File: config.mk
export PLATFORM = asap7
export DESIGN_NAME = rv32_mem_arbiter
export DESIGN_NICKNAME = d
export VERILOG_FILES = /design/src/rtl/rv32_mem_arbiter.sv
export SDC_FILE = /design/constraint.sdc
export NUM_CORES = 1
export LEC_CHECK = 0
export BUFFER_PORTS_ARGS = -buffer_cell BUFx4_ASAP7_75t_R
export CAP_MARGIN = 10
export CELL_PAD_IN_SITES_DETAIL_PLACEMENT = 0
export CELL_PAD_IN_SITES_GLOBAL_PLACEMENT = 2
export CORE_ASPECT_RATIO = 0.7
export CORE_MARGIN = 1
export CORE_UTILIZATION = 29
export CORNER = TC
export DETAILED_ROUTE_END_ITERATION = 8
export PLACE_DENSITY = 0.85
export SLEW_MARGIN = 20
export SYNTH_ARGS = -nofsm -noshare
export SYNTH_HDL_FRONTEND = slang
export SYNTH_SLANG_ARGS = --single-unit
export TNS_END_PERCENT = 10
File: constraint.sdc
# times in ps, capacitances in fF
create_clock -name clk -period 227 [get_ports clk]
set_input_delay 56.75 -clock clk [delete_from_list [all_inputs] [get_ports clk]]
set_output_delay 56.75 -clock clk [all_outputs]
set_load 5 [all_outputs]
File: src/rtl/rv32_mem_arbiter.sv
// rv32_mem_arbiter: shares one single-port memory between instruction fetch
// and the MEM-stage data port. Data has priority; a starvation counter lets a
// waiting fetch win after STARVE_MAX consecutive data grants, and a watchdog
// aborts a transaction the memory never completes.
module rv32_mem_arbiter #(
   parameter int unsigned STARVE_MAX = 4,
   parameter int unsigned TIMEOUT    = 64
) (
   input  logic        clk,
   input  logic        rst,
   input  logic        d_req,
   input  logic [31:0] d_addr,
   input  logic        d_we,
   input  logic [2:0]  d_width,
   input  logic [31:0] d_wdata,
   output logic        d_ack,
   output logic [31:0] d_rdata,
   input  logic        i_req,
   input  logic [31:0] i_addr,
   output logic        i_ack,
   output logic [31:0] i_rdata,
   output logic        m_req,
   output logic [31:0] m_addr,
   output logic        m_we,
   output logic [2:0]  m_width,
   output logic [31:0] m_wdata,
   input  logic        m_ready,
   input  logic [31:0] m_rdata,
   output logic        stall_if,
   output logic        stall_mem,
   output logic        err
);

   localparam int unsigned SCW = (STARVE_MAX < 1) ? 1 : $clog2(STARVE_MAX + 1);
   localparam int unsigned TCW = (TIMEOUT < 2) ? 1 : $clog2(TIMEOUT);
   localparam logic [SCW-1:0] STARVE_LIM = SCW'(STARVE_MAX);
   localparam logic [TCW-1:0] TCNT_LAST  = TCW'(TIMEOUT - 1);

   typedef enum logic [1:0] {
      IDLE   = 2'd0,
      BUSY_D = 2'd1,
      BUSY_I = 2'd2
   } state_t;

   state_t         state;
   state_t         state_nx;
   logic [SCW-1:0] starve_cnt;
   logic [TCW-1:0] tcnt;
   logic           d_elig;
   logic           i_elig;
   logic           grant_d;
   logic           grant_i;
   logic           done;
   logic           abort;

   // The memory is driven exactly while a transaction is outstanding, so an
   // asynchronous reset of the state drops m_req immediately.
   assign m_req     = (state != IDLE);
   assign stall_if  = i_req & ~i_ack;
   assign stall_mem = d_req & ~d_ack;

   // State register.
   always_ff @(posedge clk or negedge rst) begin
      if (!rst) state <= IDLE;
      else      state <= state_nx;
   end

   // Arbitration and completion decode; a port whose ack is high this cycle is
   // masked so its still-held request is not granted a second time.
   always_comb begin
      d_elig   = d_req & ~d_ack;
      i_elig   = i_req & ~i_ack;
      state_nx = state;
      grant_d  = 1'b0;
      grant_i  = 1'b0;
      done     = 1'b0;
      abort    = 1'b0;
      case (state)
         IDLE: begin
            if (d_elig && (!i_elig || starve_cnt != STARVE_LIM)) begin
               grant_d  = 1'b1;
               state_nx = BUSY_D;
            end else if (i_elig) begin
               grant_i  = 1'b1;
               state_nx = BUSY_I;
            end
         end
         BUSY_D, BUSY_I: begin
            if (m_ready) begin
               done     = 1'b1;
               state_nx = IDLE;
            end else if (tcnt == TCNT_LAST) begin
               done     = 1'b1;
               abort    = 1'b1;
               state_nx = IDLE;
            end
         end
         default: state_nx = IDLE;
      endcase
   end

   // Memory request registers, acks, read data, counters and sticky error.
   always_ff @(posedge clk or negedge rst) begin
      if (!rst) begin
         m_addr     <= '0;
         m_we       <= 1'b0;
         m_width    <= '0;
         m_wdata    <= '0;
         d_ack      <= 1'b0;
         i_ack      <= 1'b0;
         d_rdata    <= '0;
         i_rdata    <= '0;
         err        <= 1'b0;
         starve_cnt <= '0;
         tcnt       <= '0;
      end else begin
         d_ack <= done && (state == BUSY_D);
         i_ack <= done && (state == BUSY_I);

         if (grant_d) begin
            m_addr  <= d_addr;
            m_we    <= d_we;
            m_width <= d_width;
            m_wdata <= d_wdata;
            if (!i_req)                      starve_cnt <= '0;
            else if (starve_cnt != STARVE_LIM) starve_cnt <= starve_cnt + SCW'(1);
         end

         if (grant_i) begin
            m_addr     <= i_addr;
            m_we       <= 1'b0;
            m_width    <= 3'b010;
            starve_cnt <= '0;
         end

         if (state != IDLE) begin
            if (done) tcnt <= '0;
            else      tcnt <= tcnt + TCW'(1);
         end

         if (done && state == BUSY_D) begin
            if (abort)      d_rdata <= '0;
            else if (!m_we) d_rdata <= m_rdata;
         end

         if (done && state == BUSY_I) begin
            if (abort) i_rdata <= '0;
            else       i_rdata <= m_rdata;
         end

         if (abort) err <= 1'b1;
      end
   end

endmodule
==> reports/metrics.sh, run 1 <==
FLOORPLAN.INITIALDENSITY_PCT=29.7
CP_DATA_ARRIVAL_TIME_PS=219
CTSLONGESTPATHBUFFERS=2
POWER-PER-CELL-AREA_nW_PER_UM2=34400
DETAIL_ROUTE.FIRST_PASS.ITERATIONS=5
CLK-INSERTION-DELAY-LATE_PS=79
POSTSYNTH.ASYNCRESETSHARE_PCT=100
TIMING.CRITICAL_PATH.TO_TYPE='primary output'
SHARE_OF_THE_YOSYS_CHIP_AREA_BELONGING_TO_REGISTERS_PCT=58.0
WORSTHOLDSTART='i_addr[7]'
CTS-HTREE-LEVELS=4
NUM-NETS-FINAL=1235
CP_TOP_FAMILY='flip-flops'
LEAKAGE_nW=130
WORST_SLACK_PS=-48.9
POST_SYNTH.CELL_AREA_AVG_UM2=0.153
HP-CLASS='input port to flop'
DRT_FIRST_ITER_VIOLATIONS=228
POST_SYNTH_INST_COUNT=625
CRITICAL_PATH.SLOWEST_CELL='DFFASRHQNx1_ASAP7_75t_R'
CTSROOTBUFFERMASTER='BUFx8_ASAP7_75t_R'
DETAIL_ROUTE.WL_PER_CELL_UM=2.34
M4_WIRE_LEN_UM=366
FINAL_NUMBER_OF_HOLD_VIOLATING_ENDPOINTS=0
SETUP.REG_TO_REG.WORST_SLACK_PS=-46
SYNTH_COMPOUND_GATE_AREA_SHARE_PCT=18.0
REG2REG_TO='d_rdata[5]'
REPLACE_CONGESTION=0.540
YOSYS_WARNING_TOTAL=1
POSTROUTEWIRELENGTH_UM=2860
PLACEMENT.IO_BUFFERS=274
TRITONCTS_BUFFER_COUNT=17
TOP_LEVEL_PORTS=275
R2R-START='tcnt[5]'
MAX-VDD-IR-DROP_mV=17.3
CP.REQUIRED_PS=170
PATH_BUF_INV=3
HOLDWS_PS=8.43
WORST_SETUP_PATH_START_KIND='flop'
SETUP_REPAIR_AFTER_GLOBAL_ROUTING_MISSED_ITS_MARGIN='true'
CAP_VIOL_MAX_COUNT=0
MAX-SLEW-MARGIN-REL_PCT=76.9
MAIN_COMBINATIONAL_CELL_FAMILY_BY_AREA_AFTER_SYNTHESIS='compound AO/OA/AOI/OAI gates'
CELL_DEPTH_OF_THE_WORST_MIN_DELAY_PATH=2
TIMING.CLOCK.SKEW_PS=6.55
GRT_START_MAX_NET_PINS=43
NUM-FILL-CELLS=1602
VIAS=7973
CTS.SINKS=146
CTS.REPORTEDPATHS.CLKPINSLEW_PS=15
AREA_OF_THE_DIE_UM2=407
VIOLATED_CHECKS='negative setup slack'
TOTALPOWERFINAL_mW=5.28
TYPE_OF_THE_SETUP_PATH_WITH_THE_LEAST_SLACK='flop to primary output'
DIEHEIGHT_UM=17.2
DP_CELLS=1162
CLOCK_TREE_FROM_TRITONCTS='done'
ANT_NETS=0
MAX_FREQ_MHz=3620
SLEW_VIOLATIONS=0
PLACEABLE_CORE_REGION_UM2=322
REMAINING_DRC_ERRORS=0
GLOBALROUTEOVERFLOWTOTAL=0
TIMING_WORST_SLEW_PIN_VALUE_PS=73.9
RUN_STATUS='finished, violations left'
PERIOD_MINUS_SLACK_PS=276
AREA_USED_BY_SEQUENTIAL_LOGIC_IN_THE_LAYOUT_UM2=55.3
GRT_FIRST_PASS_WIRELENGTH_UM=4190
TRACK_USAGE_PCT=8.23
SETUP-VIOLATIONS-FINAL=280
SYNTH_XOR_XNOR_AREA_SHARE_PCT=0.687
DIODES=0
CRIT_PATH_MAX_INCR_DELAY_PS=64
DIE-WIDTH_UM=23.7
SYNTH_FLOP_CELL='DFFASRHQNx1_ASAP7_75t_R'
FINAL_LAYOUT_SIZE_SUFFIX_GT1_SHARE_PCT=45.5
WORST-PATH-MAX-FANOUT=2
M3ROUTEDLENGTH_UM=1190
M2WIRELENGTH_UM=1160
SETUP-TNS-FINAL_PS=-5023
TIMING.REG2REG.WORST_PATH_DEPTH=7
STD_CELL_ROWS=55
MULTI_INPUT_AREA_UM2=30.3
SYNTH_SIMPLE_GATE_AREA_SHARE_PCT=12.7
ADDER_CELL_AREA_SHARE_OF_THE_YOSYS_NETLIST_PCT=0
SYN2LAYOUT_AREA_GROWTH_PCT=60.7
ROUTE.DETAILED.VIAS_PER_INST=6.53
SYN-CELL-AREA_UM2=95.5
SYNTHDISTINCTLIBCELLS=30
CRITICAL_PATH.CELL_CHAIN='NAND2x1, INVx2, BUFx6f, BUFx12f'
TOP_SIGNAL_LAYER_USED='M5'
PART_OF_THE_CYCLE_THE_WORST_PATH_NEEDS_PCT=122
FIRST_GLOBAL_VIAS=7363
FINAL-INSTANCE-COUNT-EXCL-FILL=1221
HOLDPATHEND='m_addr[7]'
YS_FF_LATCH=146
DP_HPWL_UM=2030
placed cells by master (no fill, tap or decap), types with 2 or more instances in the layout:
cell type / netlist / layout
AND3x1_ASAP7_75t_R: 4 / 4
XOR2x2_ASAP7_75t_R: 3 / 3
INVx3_ASAP7_75t_R: 0 / 3
BUFx6f_ASAP7_75t_R: 3 / 164
INVx1_ASAP7_75t_R: 146 / 87
OR2x2_ASAP7_75t_R: 3 / 2
BUFx2_ASAP7_75t_R: 31 / 4
AND2x2_ASAP7_75t_R: 7 / 7
BUFx12f_ASAP7_75t_R: 0 / 4
INVx5_ASAP7_75t_R: 0 / 2
AO221x1_ASAP7_75t_R: 32 / 32
AO21x1_ASAP7_75t_R: 38 / 38
BUFx3_ASAP7_75t_R: 11 / 41
OA21x2_ASAP7_75t_R: 37 / 37
INVx4_ASAP7_75t_R: 0 / 3
BUFx4f_ASAP7_75t_R: 0 / 4
NOR2x2_ASAP7_75t_R: 0 / 2
AO32x1_ASAP7_75t_R: 32 / 32
OAI21x1_ASAP7_75t_R: 3 / 3
BUFx10_ASAP7_75t_R: 0 / 6
BUFx16f_ASAP7_75t_R: 0 / 16
NAND2x1_ASAP7_75t_R: 7 / 5
AOI21x1_ASAP7_75t_R: 3 / 3
NAND2x2_ASAP7_75t_R: 0 / 2
INVx2_ASAP7_75t_R: 1 / 60
AND4x1_ASAP7_75t_R: 33 / 32
OR4x1_ASAP7_75t_R: 4 / 4
BUFx8_ASAP7_75t_R: 0 / 2
OR3x1_ASAP7_75t_R: 36 / 36
BUFx4_ASAP7_75t_R: 0 / 136
NOR2x1_ASAP7_75t_R: 34 / 32
AOI211x1_ASAP7_75t_R: 3 / 3
DFFASRHQNx1_ASAP7_75t_R: 146 / 146
TIEHIx1_ASAP7_75t_R: 1 / 146
per-stage QoR:
step                      setup WS, ps  instance area, µm²  util [%]
final                            -48.9                 153      47.7
after global routing             -60.7                 153      47.7
after CTS                        -54.5                 151      47.1
after detailed placement         -24.9                 135      42.1
after global placement           -25.2                 135      42.1
after floorplan                  -27.3                 102         -
worst max path at each step:
stage / startpoint / to / slack (ps) / cells past startpoint
after global routing: d_ack / stall_mem / -61 / 4
after CTS: d_ack / stall_mem / -54 / 4
after global placement: i_req / m_we / -25 / 6
after detailed placement: i_req / m_we / -25 / 6
after floorplan: tcnt[2] / i_rdata[0] / -27 / 5
final: d_ack / stall_mem / -49 / 4
area by class of cell:
| class | instances | share of cell area (%) |
|---|---|---|
| clock inverters | 9 | 0.656 |
| well taps | 110 | 2.09 |
| inverters | 147 | 4.76 |
| clock buffers | 23 | 4.15 |
| multi-input cells | 286 | 19.8 |
| flip-flops and latches | 146 | 36.1 |
| tie cells | 146 | 4.16 |
| repair buffers | 354 | 28.4 |
logic make-up after synthesis:
logic type,count (synthesis)
buf+inv,192
simple gates,131
other cells,1
compound gates,151
flops,146
xor+xnor,4
flip-flops by register name (all words and copies together) (netlist names):
register	flops
d_rdata	32
err	1
m_we	1
d_ack	1
starve_cnt	3
m_addr	32
i_rdata	32
m_width	3
m_wdata	32
state	2
i_ack	1
tcnt	6
per-layer routing:
metal  vias up  track usage (%)
M4         177             4.80
M7           -                0
M1        2894                -
M5           0             2.83
M2        4308             19.6
M3         594             13.8
M6           0                0
where the power goes:
part	leakage (nW)	switching [mW]	internal [mW]	total, mW
clock	10.9	0.360	0.608	0.968
sequential	25.1	0.178	1.24	1.41
combinational	93.8	1.46	1.43	2.90
what timing repair did:
item / CTS / global route
pin swaps: 79 / 11
gates cloned: 2 / 9
resized for setup: 326 / 52
endpoints found under the hold margin: 14 / 0
hold buffers: 3 / 0
endpoints found under the setup margin: 280 / 283
setup buffers: 11 / 2
synth_stat cells (3+ instances only):
library cell / number / area (µm²)
OR4x1_ASAP7_75t_R: 4 / 0.408
NAND2x1_ASAP7_75t_R: 7 / 0.612
AOI211x1_ASAP7_75t_R: 3 / 0.525
INVx1_ASAP7_75t_R: 146 / 6.39
OA21x2_ASAP7_75t_R: 37 / 3.78
OR3x1_ASAP7_75t_R: 36 / 3.15
AO221x1_ASAP7_75t_R: 32 / 4.67
BUFx6f_ASAP7_75t_R: 3 / 0.437
AND3x1_ASAP7_75t_R: 4 / 0.350
OR2x2_ASAP7_75t_R: 3 / 0.262
AO32x1_ASAP7_75t_R: 32 / 3.73
XOR2x2_ASAP7_75t_R: 3 / 0.481
BUFx3_ASAP7_75t_R: 11 / 0.962
DFFASRHQNx1_ASAP7_75t_R: 146 / 55.3
AND4x1_ASAP7_75t_R: 33 / 3.37
AO21x1_ASAP7_75t_R: 38 / 3.32
NOR2x1_ASAP7_75t_R: 34 / 2.97
AOI21x1_ASAP7_75t_R: 3 / 0.350
BUFx2_ASAP7_75t_R: 31 / 2.26
AND2x2_ASAP7_75t_R: 7 / 0.612
OAI21x1_ASAP7_75t_R: 3 / 0.350
(Power assumes the default switching activity.)
==> run 2: changes to the inputs <==
--- a/config.mk
+++ b/config.mk
@@ -6,7 +6,6 @@
 export NUM_CORES = 1
 export LEC_CHECK = 0
 export BUFFER_PORTS_ARGS = -buffer_cell BUFx4_ASAP7_75t_R
-export CAP_MARGIN = 10
 export CELL_PAD_IN_SITES_DETAIL_PLACEMENT = 0
 export CELL_PAD_IN_SITES_GLOBAL_PLACEMENT = 2
 export CORE_ASPECT_RATIO = 0.7
@@ -15,6 +14,7 @@
 export CORNER = TC
 export DETAILED_ROUTE_END_ITERATION = 8
 export PLACE_DENSITY = 0.85
+export REMOVE_ABC_BUFFERS = 1
 export SLEW_MARGIN = 20
 export SYNTH_ARGS = -nofsm -noshare
 export SYNTH_HDL_FRONTEND = slang
==> run 2 against run 1 <==
The run still ends with negative setup slack unresolved. Register-to-register slack got worse by 7 ps. Sequential share of layout area decreased by 0.092 points. Total power increased by 0.27%. Sequential cell count unchanged. Critical path depth increased by 3. Count of clock-buffer cells in the layout increased by 2. Final area increased by 0.26%. Combinational power about the same. Critical path type is now flop to flop. Critical endpoint is now d_rdata[10]. Largest cell class unchanged. Largest power group unchanged.
==> reports/metrics.sh, run 2 (synthesis results as in run 1) <==
MAX-SLEW-MARGIN-REL_PCT=72.0  # -4.9 points
PATH_BUF_INV=3  # unchanged
WORST-PATH-MAX-FANOUT=22  # +20
AREA_OF_THE_DIE_UM2=407  # unchanged
POSTROUTEWIRELENGTH_UM=3040  # +6.3%
DRT_FIRST_ITER_VIOLATIONS=286  # +25%
MOST_FREQUENT_STANDARD_CELL_IN_THE_LAYOUT_EXCLUDING_FILL_AND_TAP_CELLS='BUFx6f_ASAP7_75t_R'
CTS.REPORTEDPATHS.CLKPINSLEW_PS=13  # -2 ps
P_SEQ_SHARE_PCT=26.8  # about the same
SETUP-TNS-FINAL_PS=-6235  # -1212 ps
PERIOD_MINUS_SLACK_PS=280  # +3.63 ps
CP.REQUIRED_PS=296  # +126 ps
CTS.SINKS=146  # unchanged
CRITICAL_PATH.SLOWEST_CELL='DFFASRHQNx1_ASAP7_75t_R'
WORST_SLACK_PS=-52.6  # -3.63 ps
FLOORPLAN.INITIALDENSITY_PCT=29.7  # unchanged
SETUP-VIOLATIONS-FINAL=279  # -0.36%
CRITICAL_PATH_DEPTH=7  # +3
PWR-SHARE-COMB_PCT=55.0  # about the same
CTS-HTREE-LEVELS=4  # unchanged
PLACEMENT.IO_BUFFERS=274  # unchanged
DIE-WIDTH_UM=23.7  # unchanged
STD_CELL_ROWS=55  # unchanged
POWER-PER-CELL-AREA_nW_PER_UM2=34400  # about the same
MAX_FREQ_MHz=3580  # -1.3%
VIOLATED_CHECKS='negative setup slack'
VIAS=8087  # +1.4%
TIMING_WORST_SLEW_PIN_VALUE_PS=89.7  # +15.8 ps
TIMING.CRITICAL_PATH.TO_TYPE='flop'
ANT_NETS=0  # unchanged
GRT_FIRST_PASS_WIRELENGTH_UM=4300  # +2.5%
DETAIL_ROUTE.FIRST_PASS.ITERATIONS=4  # -1
SETUP_REPAIR_AFTER_GLOBAL_ROUTING_MISSED_ITS_MARGIN='true'
SYN2LAYOUT_AREA_GROWTH_PCT=61.1
R2R-START='tcnt[4]'
FINAL_NUMBER_OF_HOLD_VIOLATING_ENDPOINTS=0  # unchanged
GRT_START_MAX_NET_PINS=40  # -7.0%
FIRST_GLOBAL_VIAS=7456  # +1.3%
HOLDWS_PS=2.73  # -5.71 ps
REMAINING_DRC_ERRORS=0  # unchanged
HP-CLASS='input port to asynchronous set/reset pin'
CP_TOP_FAMILY='buffers and inverters'
DETAIL_ROUTE.WL_PER_CELL_UM=2.49  # +6.3%
TIMING.REG2REG.WORST_PATH_DEPTH=7  # unchanged
SLEW_VIOLATIONS=0  # unchanged
NUM-NETS-FINAL=1236  # +0.081%
ROUTE.DETAILED.VIAS_PER_INST=6.62  # +1.4%
CAP_VIOL_MAX_COUNT=0  # unchanged
TIMING.CRITICAL_PATH.FROM='tcnt[4]'
WORST_SETUP_PATH_START_KIND='flop'
CTSLONGESTPATHBUFFERS=2  # unchanged
TRITONCTS_BUFFER_COUNT=17  # unchanged
DIEHEIGHT_UM=17.2  # unchanged
CLK-INSERTION-DELAY-LATE_PS=82  # +4 ps
CTSROOTBUFFERMASTER='BUFx8_ASAP7_75t_R'
PART_OF_THE_CYCLE_THE_WORST_PATH_NEEDS_PCT=123  # +1.6 points
LAYOUT.CELLS.MOST_COMMON_LIST='BUFx6f_ASAP7_75t_R, DFFASRHQNx1_ASAP7_75t_R, TIEHIx1_ASAP7_75t_R'
MAX-VDD-IR-DROP_mV=13.8  # -20%
REPLACE_CONGESTION=0.524  # -2.9%
CLOCK_TREE_FROM_TRITONCTS='done'
SETUP.REG_TO_REG.WORST_SLACK_PS=-53  # -7 ps
GLOBALROUTEOVERFLOWTOTAL=0  # unchanged
PROPORTION_OF_POWER_DRAWN_BY_THE_CLOCK_NETWORK_PCT=18.2  # about the same
P_SW_SHARE_PCT=37.7  # -0.22 points
PLACEABLE_CORE_REGION_UM2=322  # unchanged
LEAKAGE_nW=132  # +1.9%
TYPE_OF_THE_SETUP_PATH_WITH_THE_LEAST_SLACK='flop to flop'
RUN_STATUS='finished, violations left'
CRIT_PATH_MAX_INCR_DELAY_PS=63  # about the same
CRITICAL_PATH.ENDPOINT='d_rdata[10]'
FINAL_LAYOUT_SIZE_SUFFIX_GT1_SHARE_PCT=45.6  # +0.18 points
CP_DATA_ARRIVAL_TIME_PS=349  # +129 ps
NUM-FILL-CELLS=1615  # +0.81%
POWER.INTERNAL_mW=3.30  # +0.62%
TOP_LEVEL_PORTS=275  # unchanged
REG2REG_TO='d_rdata[10]'
TRACK_USAGE_PCT=8.54  # +0.30 points
P_SW_mW=2.00  # -0.32%
TIMING.CLOCK.SKEW_PS=9.83  # +3.29 ps
DIODES=0  # unchanged
DP_HPWL_UM=2050  # +1.1%
CRITICAL_PATH.CELL_CHAIN='OR4x1, BUFx3, OAI22x1, BUFx6f, NAND2x2, BUFx12f, AO21x1'
## run 2: changes by cell type in the layout (fill, tap and decap cells not counted), moves of 2 or more
cell and delta:
BUFx12f_ASAP7_75t_R +4, BUFx4f_ASAP7_75t_R -4, BUFx2_ASAP7_75t_R +3, BUFx3_ASAP7_75t_R -3
BUFx6f_ASAP7_75t_R +2, INVx1_ASAP7_75t_R -2
## run 2: routing by layer
| layer | GRT usage, % | up-vias | wire [µm] |
|---|---|---|---|
| M7 | 0 | - | 0 |
| M6 | 0 | 0 | 0 |
| M5 | 3.38 | 0 | 162 |
| M4 | 4.47 | 192 | 351 |
| M3 | 14.8 | 623 | 1290 |
| M2 | 19.9 | 4376 | 1230 |
| M1 | - | 2896 | - |
## run 2: cell type report
class,count,area [µm²],share of cell area [%]
Tap cell,110,3.21,2.08
Timing Repair Buffer,355,44.2,28.7
Sequential cell,146,55.3,36.0
Clock inverter,6,0.496,0.322
Inverter,147,7.35,4.78
Clock buffer,25,6.62,4.30
Tie cell,146,6.39,4.15
Multi-Input combinational cell,286,30.3,19.7
## run 2: worst min-delay path by stage
stage | start | endpoint | slack [ps] | cells after the start
after global routing | i_addr[5] | m_addr[5] | 0.1 | 2
after global placement | err | err | 56 | 1
after CTS | rst | m_wdata[6] | 4 | 2
after floorplan | rst | d_ack | 36 | 0
final | rst | m_wdata[9] | 3 | 2
after detailed placement | err | err | 57 | 1
## run 2: repair_timing
item / in CTS / in global routing
setup buffers: 8 / 4
setup endpoints to repair: 282 / 281
hold buffers: 1 / 3
hold endpoints to repair: 19 / 3
cloned: 3 / 13
gates resized for setup: 328 / 68
pin swaps: 48 / 38
## run 2: stage by stage
| step | cells | utilization [%] | total power, mW | setup WS (ps) | instance area, µm² |
|---|---|---|---|---|---|
| finish | 1221 | 47.8 | 5.29 | -52.6 | 154 |
| global route | 1221 | 47.8 | 5.45 | -61.9 | 154 |
| CTS | 1201 | 46.7 | 5.22 | -58.6 | 150 |
| detailed placement | 1158 | 41.9 | 3.86 | -29.4 | 135 |
| global placement | 1158 | 41.9 | 3.85 | -26.9 | 135 |
| floorplan | 725 | - | 2.89 | -256 | 98.2 |
## run 2: power by group through the flow
stage          Clock (mW)  Combinational (mW)  Sequential [mW]
2_1_floorplan           0                1.49             1.39
3_3_place_gp            0                2.46             1.40
3_5_place_dp            0                2.46             1.40
4_1_cts             0.974                2.85             1.40
5_1_grt              1.01                3.01             1.43
6_report            0.965                2.91             1.42
## run 2: worst register-to-register path, stage by stage (launching register included)
cell and delay, ps:
DFFASRHQNx1_ASAP7_75t_R 63, OR4x1_ASAP7_75t_R 45, BUFx3_ASAP7_75t_R 23, OAI22x1_ASAP7_75t_R 32
BUFx6f_ASAP7_75t_R 31, NAND2x2_ASAP7_75t_R 18, BUFx12f_ASAP7_75t_R 25, AO21x1_ASAP7_75t_R 31
